==> src/rtl/fifo_stream_reader.sv <==
// Pops words from a 1-cycle-latency FIFO into a 2-entry skid buffer and presents
// them as a valid/ready stream with burst framing and a delivered-word counter.
module fifo_stream_reader #(
  parameter int unsigned DATA_WIDTH = 8,
  parameter int unsigned BURST_LEN  = 4,
  parameter int unsigned CNT_WIDTH  = 16
) (
  input  logic                  read_clock,
  input  logic                  read_reset,
  input  logic [DATA_WIDTH-1:0] fifo_read_data,
  input  logic                  fifo_is_empty,
  output logic                  read_enable,
  output logic [DATA_WIDTH-1:0] out_data,
  output logic                  out_valid,
  input  logic                  out_ready,
  output logic                  out_last,
  output logic [CNT_WIDTH-1:0]  word_count
);

  localparam int unsigned BEAT_W = (BURST_LEN > 1) ? $clog2(BURST_LEN) : 1;
  localparam logic [BEAT_W-1:0] BEAT_MAX = BEAT_W'(BURST_LEN - 1);

  logic [DATA_WIDTH-1:0] buf_head;
  logic [DATA_WIDTH-1:0] buf_tail;
  logic [1:0]            occupancy;
  logic                  inflight;
  logic [BEAT_W-1:0]     beat_cnt;
  logic                  transfer;
  logic [2:0]            pending;

  assign transfer  = out_valid && out_ready;
  assign out_valid = (occupancy != 2'd0);
  assign out_data  = buf_head;
  assign out_last  = out_valid && (beat_cnt == BEAT_MAX);

  // Slots committed at the end of this cycle; a transfer frees its slot in the
  // same cycle, which is what lets a full buffer keep streaming at one word per cycle.
  always_comb begin
    pending     = {1'b0, occupancy} + {2'b00, inflight} - {2'b00, transfer};
    read_enable = read_reset && !fifo_is_empty && (pending < 3'd2);
  end

  always_ff @(posedge read_clock) begin
    if (!read_reset) begin
      occupancy  <= '0;
      inflight   <= 1'b0;
      beat_cnt   <= '0;
      word_count <= '0;
    end else begin
      inflight  <= read_enable;
      occupancy <= occupancy + {1'b0, inflight} - {1'b0, transfer};
      if (transfer) begin
        beat_cnt   <= (beat_cnt == BEAT_MAX) ? '0 : beat_cnt + 1'b1;
        word_count <= word_count + 1'b1;
      end
    end
  end

  // Data storage carries no reset: contents are only observed while out_valid is high.
  always_ff @(posedge read_clock) begin
    case ({inflight, transfer})
      2'b10: begin
        if (occupancy == 2'd0) buf_head <= fifo_read_data;
        else                   buf_tail <= fifo_read_data;
      end
      2'b01: buf_head <= buf_tail;
      2'b11: begin
        if (occupancy == 2'd1) begin
          buf_head <= fifo_read_data;
        end else begin
          buf_head <= buf_tail;
          buf_tail <= fifo_read_data;
        end
      end
      default: ;
    endcase
  end

  always_ff @(posedge read_clock) begin
    if (read_reset) begin
      assert ({1'b0, occupancy} + {2'b00, inflight} <= 3'd2)
        else $error("buffer overcommitted: occupancy=%0d inflight=%0d", occupancy, inflight);
    end
  end

endmodule

==> config.mk <==
export PLATFORM = ihp-sg13g2
export DESIGN_NAME = fifo_stream_reader
export DESIGN_NICKNAME = d
export VERILOG_FILES = /design/src/rtl/fifo_stream_reader.sv
export SDC_FILE = /design/constraint.sdc
export NUM_CORES = 1
export LEC_CHECK = 0
export ABC_CLOCK_PERIOD_IN_PS = 1300
export BUFFER_PORTS_ARGS = -buffer_cell sg13g2_buf_2
export CAP_MARGIN = 10
export CORE_MARGIN = 24
export CORE_UTILIZATION = 50
export DETAILED_ROUTE_END_ITERATION = 12
export PLACE_DENSITY = 0.84
export RECOVER_POWER = 50
export SLEW_MARGIN = 20
export SYNTH_ARGS = -nofsm -noshare
export SYNTH_HDL_FRONTEND = slang
export SYNTH_SLANG_ARGS = --single-unit
export TNS_END_PERCENT = 20
==> constraint.sdc <==
create_clock -name read_clock -period 1.3 [get_ports read_clock]
set_input_delay 0.26 -clock read_clock [delete_from_list [all_inputs] [get_ports read_clock]]
set_output_delay 0.26 -clock read_clock [all_outputs]
set_load 0.05 [all_outputs]
==> impl_metrics.ini, run 1 <==
[timing]
fin_crit_sh = 0.923
setup_viol = 0
rsz0062_at_grt = no
slew_viol_final = 0
relSlewSlack = 0.857
finalHoldViolations = 0
fin_crit_ns = 1.20
fin_skew_ns = 0.00404
drv_fanout = 0
fmax_mhz = 833
tightest_slew_ns = 0.358
tns_ns = 0

[setup_path]
cp_slowest_cell = dfrbpq_1
critical-path-max-stage-delay_ns = 0.26
required_ns = 1.04
arrival_ns = 0.94
critPathLaunchType = flop
path_class = flop to primary output
r2r_slack_ns = 0.12
crit_chain = or2_1 -> and3_1 -> buf_2
end_kind = primary output
crit_fanout = 7
r2r.worst_path.cells = 4

[synth]
ys.flop_type = dfrbpq_1
avgSynthCellArea_um2 = 18.7
synth_cell_types = 31
yosys_register_bits = 37
ys_seq_area_frac = 0.564
syn_inst = 172
syn-cell-area_mm2 = 0.00321
yosysWarnings = 1

[floorplanning]
tap_cells = 0
num_io_pins = 39
chipHeight_um = 128
coreArea_mm2 = 0.00602
die_w_um = 128
dieArea_mm2 = 0.0164
num_rows = 20
start_util = 0.533

[clocking]
postCtsSetupBuffers = 0
clock_sinks = 37
clockBufferDepth = 2
clock_latency_ns = 0.22
root_buffer = buf_4
clkTransAtPathRegs_ns = 0.04
cts_tree = built
cts.htree.levels = 3
cts_buffers = 9

[routing]
antenna_left = 0
drc = 0
firstDrtPassIters = 4
wl_um = 5510
wire_per_inst_um = 21.1
vias_per_cell = 5.10
via_count = 1330
drtIter0Drc = 48

[placement]
port_buffers = 38
place.gp.congestion = 0.480
dp_hpwl_um = 4430

[final_layout]
final_cell_mix = tiehi, dfrbpq_1, buf_1
fin_nets = 272
layout_commonest_cell = tiehi
fillerInstances = 314
layout-drive-gt1-share = 0.111
syn_to_final_growth_pct = 23.0
num_antenna_cells = 0

[power]
p_leak_nw = 145
pwr-share-clk = 0.173
ir_worst_vdd_mv = 4.54
pwr-share-seq = 0.648
p_int_mw = 2.31
swShare = 0.234
comb_power_share = 0.179
p_sw_uw = 703
power_mw = 3.01
p_per_area_mw_per_mm2 = 762

[global_route]
track_usage = 0.0488
grt_pass1_vias = 1437
grt_max_degree = 9
grt_pass1_wl_um = 8690
grt-ovfl-total = 0
antenna_found_initial = 0

[worst_hold_path]
hold_depth = 2
hp-class = primary input to flop

[run_status]
status = completed

[run]
maxCapViolations = 0
## flip-flops by register name, summed over array words and instances (netlist names)
signal and cells:
beat_cnt 2, word_count 16, out_data 8, occupancy 2
buf_tail 8, inflight 1
## cell families (layout without fill, tap and decap cells)
logic type,after synthesis,after routing,share of synthesized area
compound gates,32,32,0.0960
xor+xnor,13,13,0.0588
buf+inv,20,73,0.0424
flops,37,37,0.564
mux,12,12,0.0678
other cells,1,37,0.00226
simple gates,57,57,0.168
## metal layers
metal,wire (um),vias to the layer above,global-route usage
Metal3,2400,18,0.0756
Metal4,109,0,0
Metal2,3000,558,0.125
Metal5,0,-,0
Metal1,-,754,-
## power by group through the flow
| stage | sequential, mW | combinational (mW) | clock [mW] |
|---|---|---|---|
| after CTS | 1.95 | 0.570 | 0.537 |
| after global routing | 1.97 | 0.588 | 0.584 |
| after floorplan | 2.13 | 0.230 | 0 |
| final | 1.95 | 0.539 | 0.520 |
| after detailed placement | 1.97 | 0.568 | 0 |
| after global placement | 1.96 | 0.558 | 0 |
## worst max-delay path, delay by kind of cell, from the launching register on
kind / cells / cell delay (ns)
buffers and inverters: 1 / 0.15
AND/OR/NAND/NOR: 2 / 0.31
flip-flops: 1 / 0.26
## stage by stage
stage | setup slack [ns] | instances | instance area, um^2 | utilization | hold WS, ns
6_report | 0.100 | 261 | 3950 | 0.656 | 0.169
4_1_cts | 0.0562 | 261 | 3990 | 0.662 | 0.160
3_3_place_gp | 0.139 | 249 | 3840 | 0.637 | 0.276
3_5_place_dp | 0.112 | 249 | 3840 | 0.637 | 0.282
5_1_grt | 0.00757 | 261 | 3950 | 0.656 | 0.159
2_1_floorplan | 0.0391 | 208 | 3470 | - | 0.263
## cell usage after synthesis, drive strengths merged, types with 2 or more instances
cell type / n / area share
and3: 3 / 0.012
xor2: 4 / 0.018
a21oi: 8 / 0.024
or2: 2 / 0.0057
nand2: 10 / 0.024
nor2: 15 / 0.034
a22oi: 5 / 0.017
buf: 6 / 0.019
nand3: 8 / 0.023
nor3: 5 / 0.014
nor4: 3 / 0.017
and2: 2 / 0.0057
xnor2: 9 / 0.041
or3: 3 / 0.012
mux2: 12 / 0.068
o21ai: 18 / 0.051
dfrbpq: 37 / 0.56
inv: 14 / 0.024
## final cells by class
type                       instances  area (um^2)  area share
clock inverter                     3         16.3     0.00413
clock buffer                       9          131      0.0331
sequential                        37         1810       0.459
timing repair buffer              47          388      0.0983
inverter                          14         76.2      0.0193
tie                               37          269      0.0680
multi-input combinational        114         1260       0.318
## timing repair
| item | CTS | global route |
|---|---|---|
| hold buffers | 0 | 0 |
| setup endpoints to repair | 0 | 1 |
| gates resized for setup | 0 | 2 |
## final timing paths
check | from | to
worst min-delay path | fifo_is_empty | inflight$_SDFF_PN0_
worst max-delay path | occupancy[1]$_SDFF_PN0_ | out_last
worst max register to register | word_count[2]$_SDFFE_PN0P_ | word_count[10]$_SDFFE_PN0P_
worst min register to register | buf_tail[3]$_DFFE_PP_ | buf_tail[3]$_DFFE_PP_
No activity file was read; power rests on OpenSTA's default activity.
==> inputs of run 2 (changes only) <==
CORE_MARGIN = 25   (was 24)
RECOVER_POWER = 25   (was 50)
==> run 2 against run 1 <==
  * Worst setup slack worse by 0.0032 ns
  * Cell count is 0.38% higher
  * Total power is 0.25% higher
  * First-iteration DRC count is 4.2% lower
  * Fmax is 0.26% lower
  * Sequential power hardly changed
  * Largest power group unchanged
==> impl_metrics.ini, run 2 (same netlist as run 1, synthesis figures left out) <==
[setup_path]
path_class = flop to primary output
rr_endpoint = out_data[1]$_DFFE_PP_
arrival_ns = 0.94
r2r.worst_path.cells = 4
r2r_slack_ns = 0.13
crit_start = occupancy[1]$_SDFF_PN0_
end_kind = primary output
required_ns = 1.04
crit_fanout = 6
worstReg2RegStart = occupancy[0]$_SDFF_PN0_
critPathLaunchType = flop

[clocking]
cts_buffers = 9
clock_latency_ns = 0.22
clock_sinks = 37
cts_tree = built
root_buffer = buf_4
cts.htree.levels = 3
clockBufferDepth = 2
clkTransAtPathRegs_ns = 0.04

[worst_hold_path]
holdPathEnd = inflight$_SDFF_PN0_
hp-class = primary input to flop
hold_start = fifo_is_empty
hold_depth = 2

[routing]
wl_um = 5890
drc = 0
firstDrtPassIters = 4
wire_per_inst_um = 22.5
via_count = 1362
drtIter0Drc = 46
vias_per_cell = 5.20
antenna_left = 0

[final_layout]
largest_register_ff_count = 16
layout-drive-gt1-share = 0.160
syn_to_final_growth_pct = 23.8
layout_commonest_cell = tiehi
final_util = 0.660
num_antenna_cells = 0
final_cell_mix = tiehi, dfrbpq_1, buf_2
fin_nets = 273
top_register = word_count

[floorplanning]
tap_cells = 0
num_io_pins = 39
coreArea_mm2 = 0.00602
die_w_um = 130
num_rows = 20
chipHeight_um = 130
dieArea_mm2 = 0.0169
start_util = 0.533

[timing]
tns_ns = 0
fin_skew_ns = 0.00346
rsz0062_at_grt = no
drv_fanout = 0
relSlewSlack = 0.896
slew_viol_final = 0
tightest_slew_ns = 0.260
fin_crit_sh = 0.925
fin_crit_ns = 1.20
finalHoldViolations = 0
fmax_mhz = 831
setup_viol = 0

[run_status]
status = completed

[placement]
port_buffers = 38
place.gp.congestion = 0.484
dp_hpwl_um = 4830

[global_route]
grt_pass1_vias = 1509
antenna_found_initial = 0
grt_pass1_wl_um = 9490
grt-ovfl-total = 0
grt_max_degree = 9
track_usage = 0.0494

[power]
p_per_area_mw_per_mm2 = 759
p_leak_nw = 147
ir_worst_vdd_mv = 7.74

[run]
maxCapViolations = 0
==> run 2: cell count changes in the layout (fill, tap and decap cells not counted), sizes merged <==
cell  delta
buf      +1
==> run 2: through the flow <==
stage               setup WS, ns  std cells  hold slack (ns)  total power, mW  cell area (um^2)
floorplan                 0.0391        208            0.263             2.36              3470
global placement           0.136        250            0.272             2.52              3830
detailed placement         0.121        250            0.279             2.54              3830
CTS                       0.0339        262            0.162             3.06              3980
global route              0.0106        262            0.164             3.14              3980
finish                    0.0970        262            0.175             3.02              3980
==> run 2: worst max-delay path: stages, from the launching register on <==
cell,delay [ns]
dfrbpq_1,0.20
buf_2,0.11
or2_2,0.13
and3_1,0.14
buf_2,0.15
==> run 2: cell type report <==
type	instances	area [um^2]
Fill cell	300	2050
Sequential cell	37	1810
Multi-Input combinational cell	114	1270
Timing Repair Buffer	48	399
Tie cell	37	269
Clock buffer	9	131
Inverter	14	76.2
Clock inverter	3	16.3
==> run 2: timing repair <==
item	in CTS	in global routing
gates resized for setup	1	5
hold buffers	0	0
pin swaps	0	1
setup endpoints to repair	1	2
setup buffers	0	0
==> run 2: metal layers <==
layer   wire length (um)  global-route usage  share of wire  vias to the layer above
Metal1                 -                   -              -                      761
Metal2              3190               0.122           0.54                      586
Metal3              2630              0.0801           0.45                       15
Metal4                72                   0          0.012                        0
Metal5                 0                   0              0                        -
==> run 2: how the worst max path moves through the flow <==
stage / slack, ns / cells past startpoint / endpoint
floorplan: 0.04 / 4 / read_enable
global placement: 0.14 / 6 / read_enable
detailed placement: 0.12 / 5 / out_data[4]$_DFFE_PP_
CTS: 0.03 / 4 / out_last
global route: 0.01 / 4 / out_last
finish: 0.1 / 4 / out_last
==> run 2: where the power goes <==
group          total, mW  internal [mW]  switching, mW
clock network      0.520          0.261          0.260
logic              0.546          0.177          0.369
registers           1.95           1.87         0.0830
==> inputs of run 3 (changes only) <==
ABC_CLOCK_PERIOD_IN_PS = unset   (was 1300)
PLACE_DENSITY = 0.75   (was 0.84)
==> run 3 against run 2 <==
  * Wire length shrank 6.9%
  * Non-clock buffer count shrank 1
  * Cell count shrank 0.38%
  * Fmax grew 0.14%
  * Clock skew grew 0.0017 ns
  * Clock power is essentially flat
  * First-iteration DRC count shrank 2.2%
  * Via count shrank 2.7%
  * Sequential cell count is the same
==> impl_metrics.ini, run 3 (same netlist as run 1, synthesis figures left out) <==
[placement]
pre_cts_ws_ns = 0.106
port_buffers = 38
place.gp.congestion = 0.481
dp_hpwl_um = 4300

[floorplanning]
num_io_pins = 39
coreArea_mm2 = 0.00602
die_w_um = 130
dieArea_mm2 = 0.0169
chipHeight_um = 130
tap_cells = 0
num_rows = 20
start_util = 0.533

[final_layout]
layout-drive-gt1-share = 0.149
syn_to_final_growth_pct = 23.1
fin_nets = 272
top_register = word_count
final_cell_mix = tiehi, dfrbpq_1, buf_2
fillerInstances = 317
layout_commonest_cell = tiehi
num_antenna_cells = 0
largest_register_ff_count = 16

[setup_path]
path_class = flop to primary output
required_ns = 1.04
crit_fanout = 7
arrival_ns = 0.94
end_kind = primary output
critPathLaunchType = flop

[global_route]
grt_pass1_wl_um = 8680
grt_max_degree = 9
grt_pass1_vias = 1433
antenna_found_initial = 0
grt-ovfl-total = 0
track_usage = 0.0458

[clocking]
cts.htree.levels = 3
cts_buffers = 9
clkTransAtPathRegs_ns = 0.04
cts_hold_buf = 0
postCtsSetupBuffers = 0
clockBufferDepth = 2
root_buffer = buf_4
clock_latency_ns = 0.22
cts_tree = built
clock_sinks = 37

[routing]
wl_um = 5490
via_count = 1325
vias_per_cell = 5.08
drtIter0Drc = 45
wire_per_inst_um = 21.0
firstDrtPassIters = 4
antenna_left = 0
drc = 0

[timing]
slew_viol_final = 0
relSlewSlack = 0.901
fin_crit_sh = 0.924
tightest_slew_ns = 0.249
fmax_mhz = 832
rsz0062_at_grt = no
tns_ns = 0
finalHoldViolations = 0
drv_fanout = 0
setup_viol = 0
fin_crit_ns = 1.20
finalWorstSetupSlack_ns = 0.0987
fin_skew_ns = 0.00513

[power]
p_per_area_mw_per_mm2 = 760
ir_worst_vdd_mv = 8.80
p_leak_nw = 144

[run]
maxCapViolations = 0

[worst_hold_path]
hp-class = primary input to flop

[run_status]
status = completed
==> run 3: power breakdown <==
part           internal (mW)  total, mW  switching (mW)
combinational          0.174      0.533           0.358
clock                  0.260      0.519           0.258
sequential              1.87       1.95          0.0835
total                   2.30       3.00           0.700
==> run 3: what timing repair did <==
action                     CTS  global route
setup endpoints to repair    0             1
resized for setup            0             2
hold endpoints to repair     0             0
==> run 3: path summary, 6_finish.rpt <==
path                                start                     to  slack, ns  cells past startpoint
setup / recovery      inflight$_SDFF_PN0_            read_enable        0.1                      4
hold / removal              fifo_is_empty    inflight$_SDFF_PN0_       0.16                      2
setup reg to reg  occupancy[1]$_SDFF_PN0_  out_data[5]$_DFFE_PP_       0.14                      4
hold reg to reg     buf_tail[0]$_DFFE_PP_  buf_tail[0]$_DFFE_PP_       0.29                      2
==> run 3: metal layers <==
layer   track usage  share of wire  wire length [um]  vias to the layer above
Metal1            -              -                 -                      752
Metal2        0.122           0.60              3280                      562
Metal3       0.0674           0.39              2160                       11
Metal4            0         0.0086                47                        0
Metal5            0              0                 0                        -
==> run 3: worst max-delay path, cell delays in order, from the launching register on <==
cell      delay, ns
dfrbpq_2       0.22
o21ai_1        0.10
a21oi_1        0.12
nor3_1         0.11
buf_4          0.16
==> run 3: per-stage QoR <==
step	hold slack, ns	area, um^2	cells	utilization	power [mW]
after detailed placement	0.279	3820	249	0.635	2.53
after CTS	0.152	3970	261	0.659	3.06
after global placement	0.277	3820	249	0.635	2.52
after floorplan	0.263	3470	208	-	2.36
after global routing	0.137	3950	261	0.656	3.13
final	0.160	3950	261	0.656	3.00
==> run 3: layout make-up <==
class / instances / area, um^2 / area share
Clock buffer: 9 / 131 / 0.0330
Multi-Input combinational cell: 114 / 1260 / 0.318
Sequential cell: 37 / 1810 / 0.459
Tie cell: 37 / 269 / 0.0679
Timing Repair Buffer: 47 / 392 / 0.0991
Inverter: 14 / 76.2 / 0.0193
Clock inverter: 3 / 16.3 / 0.00413
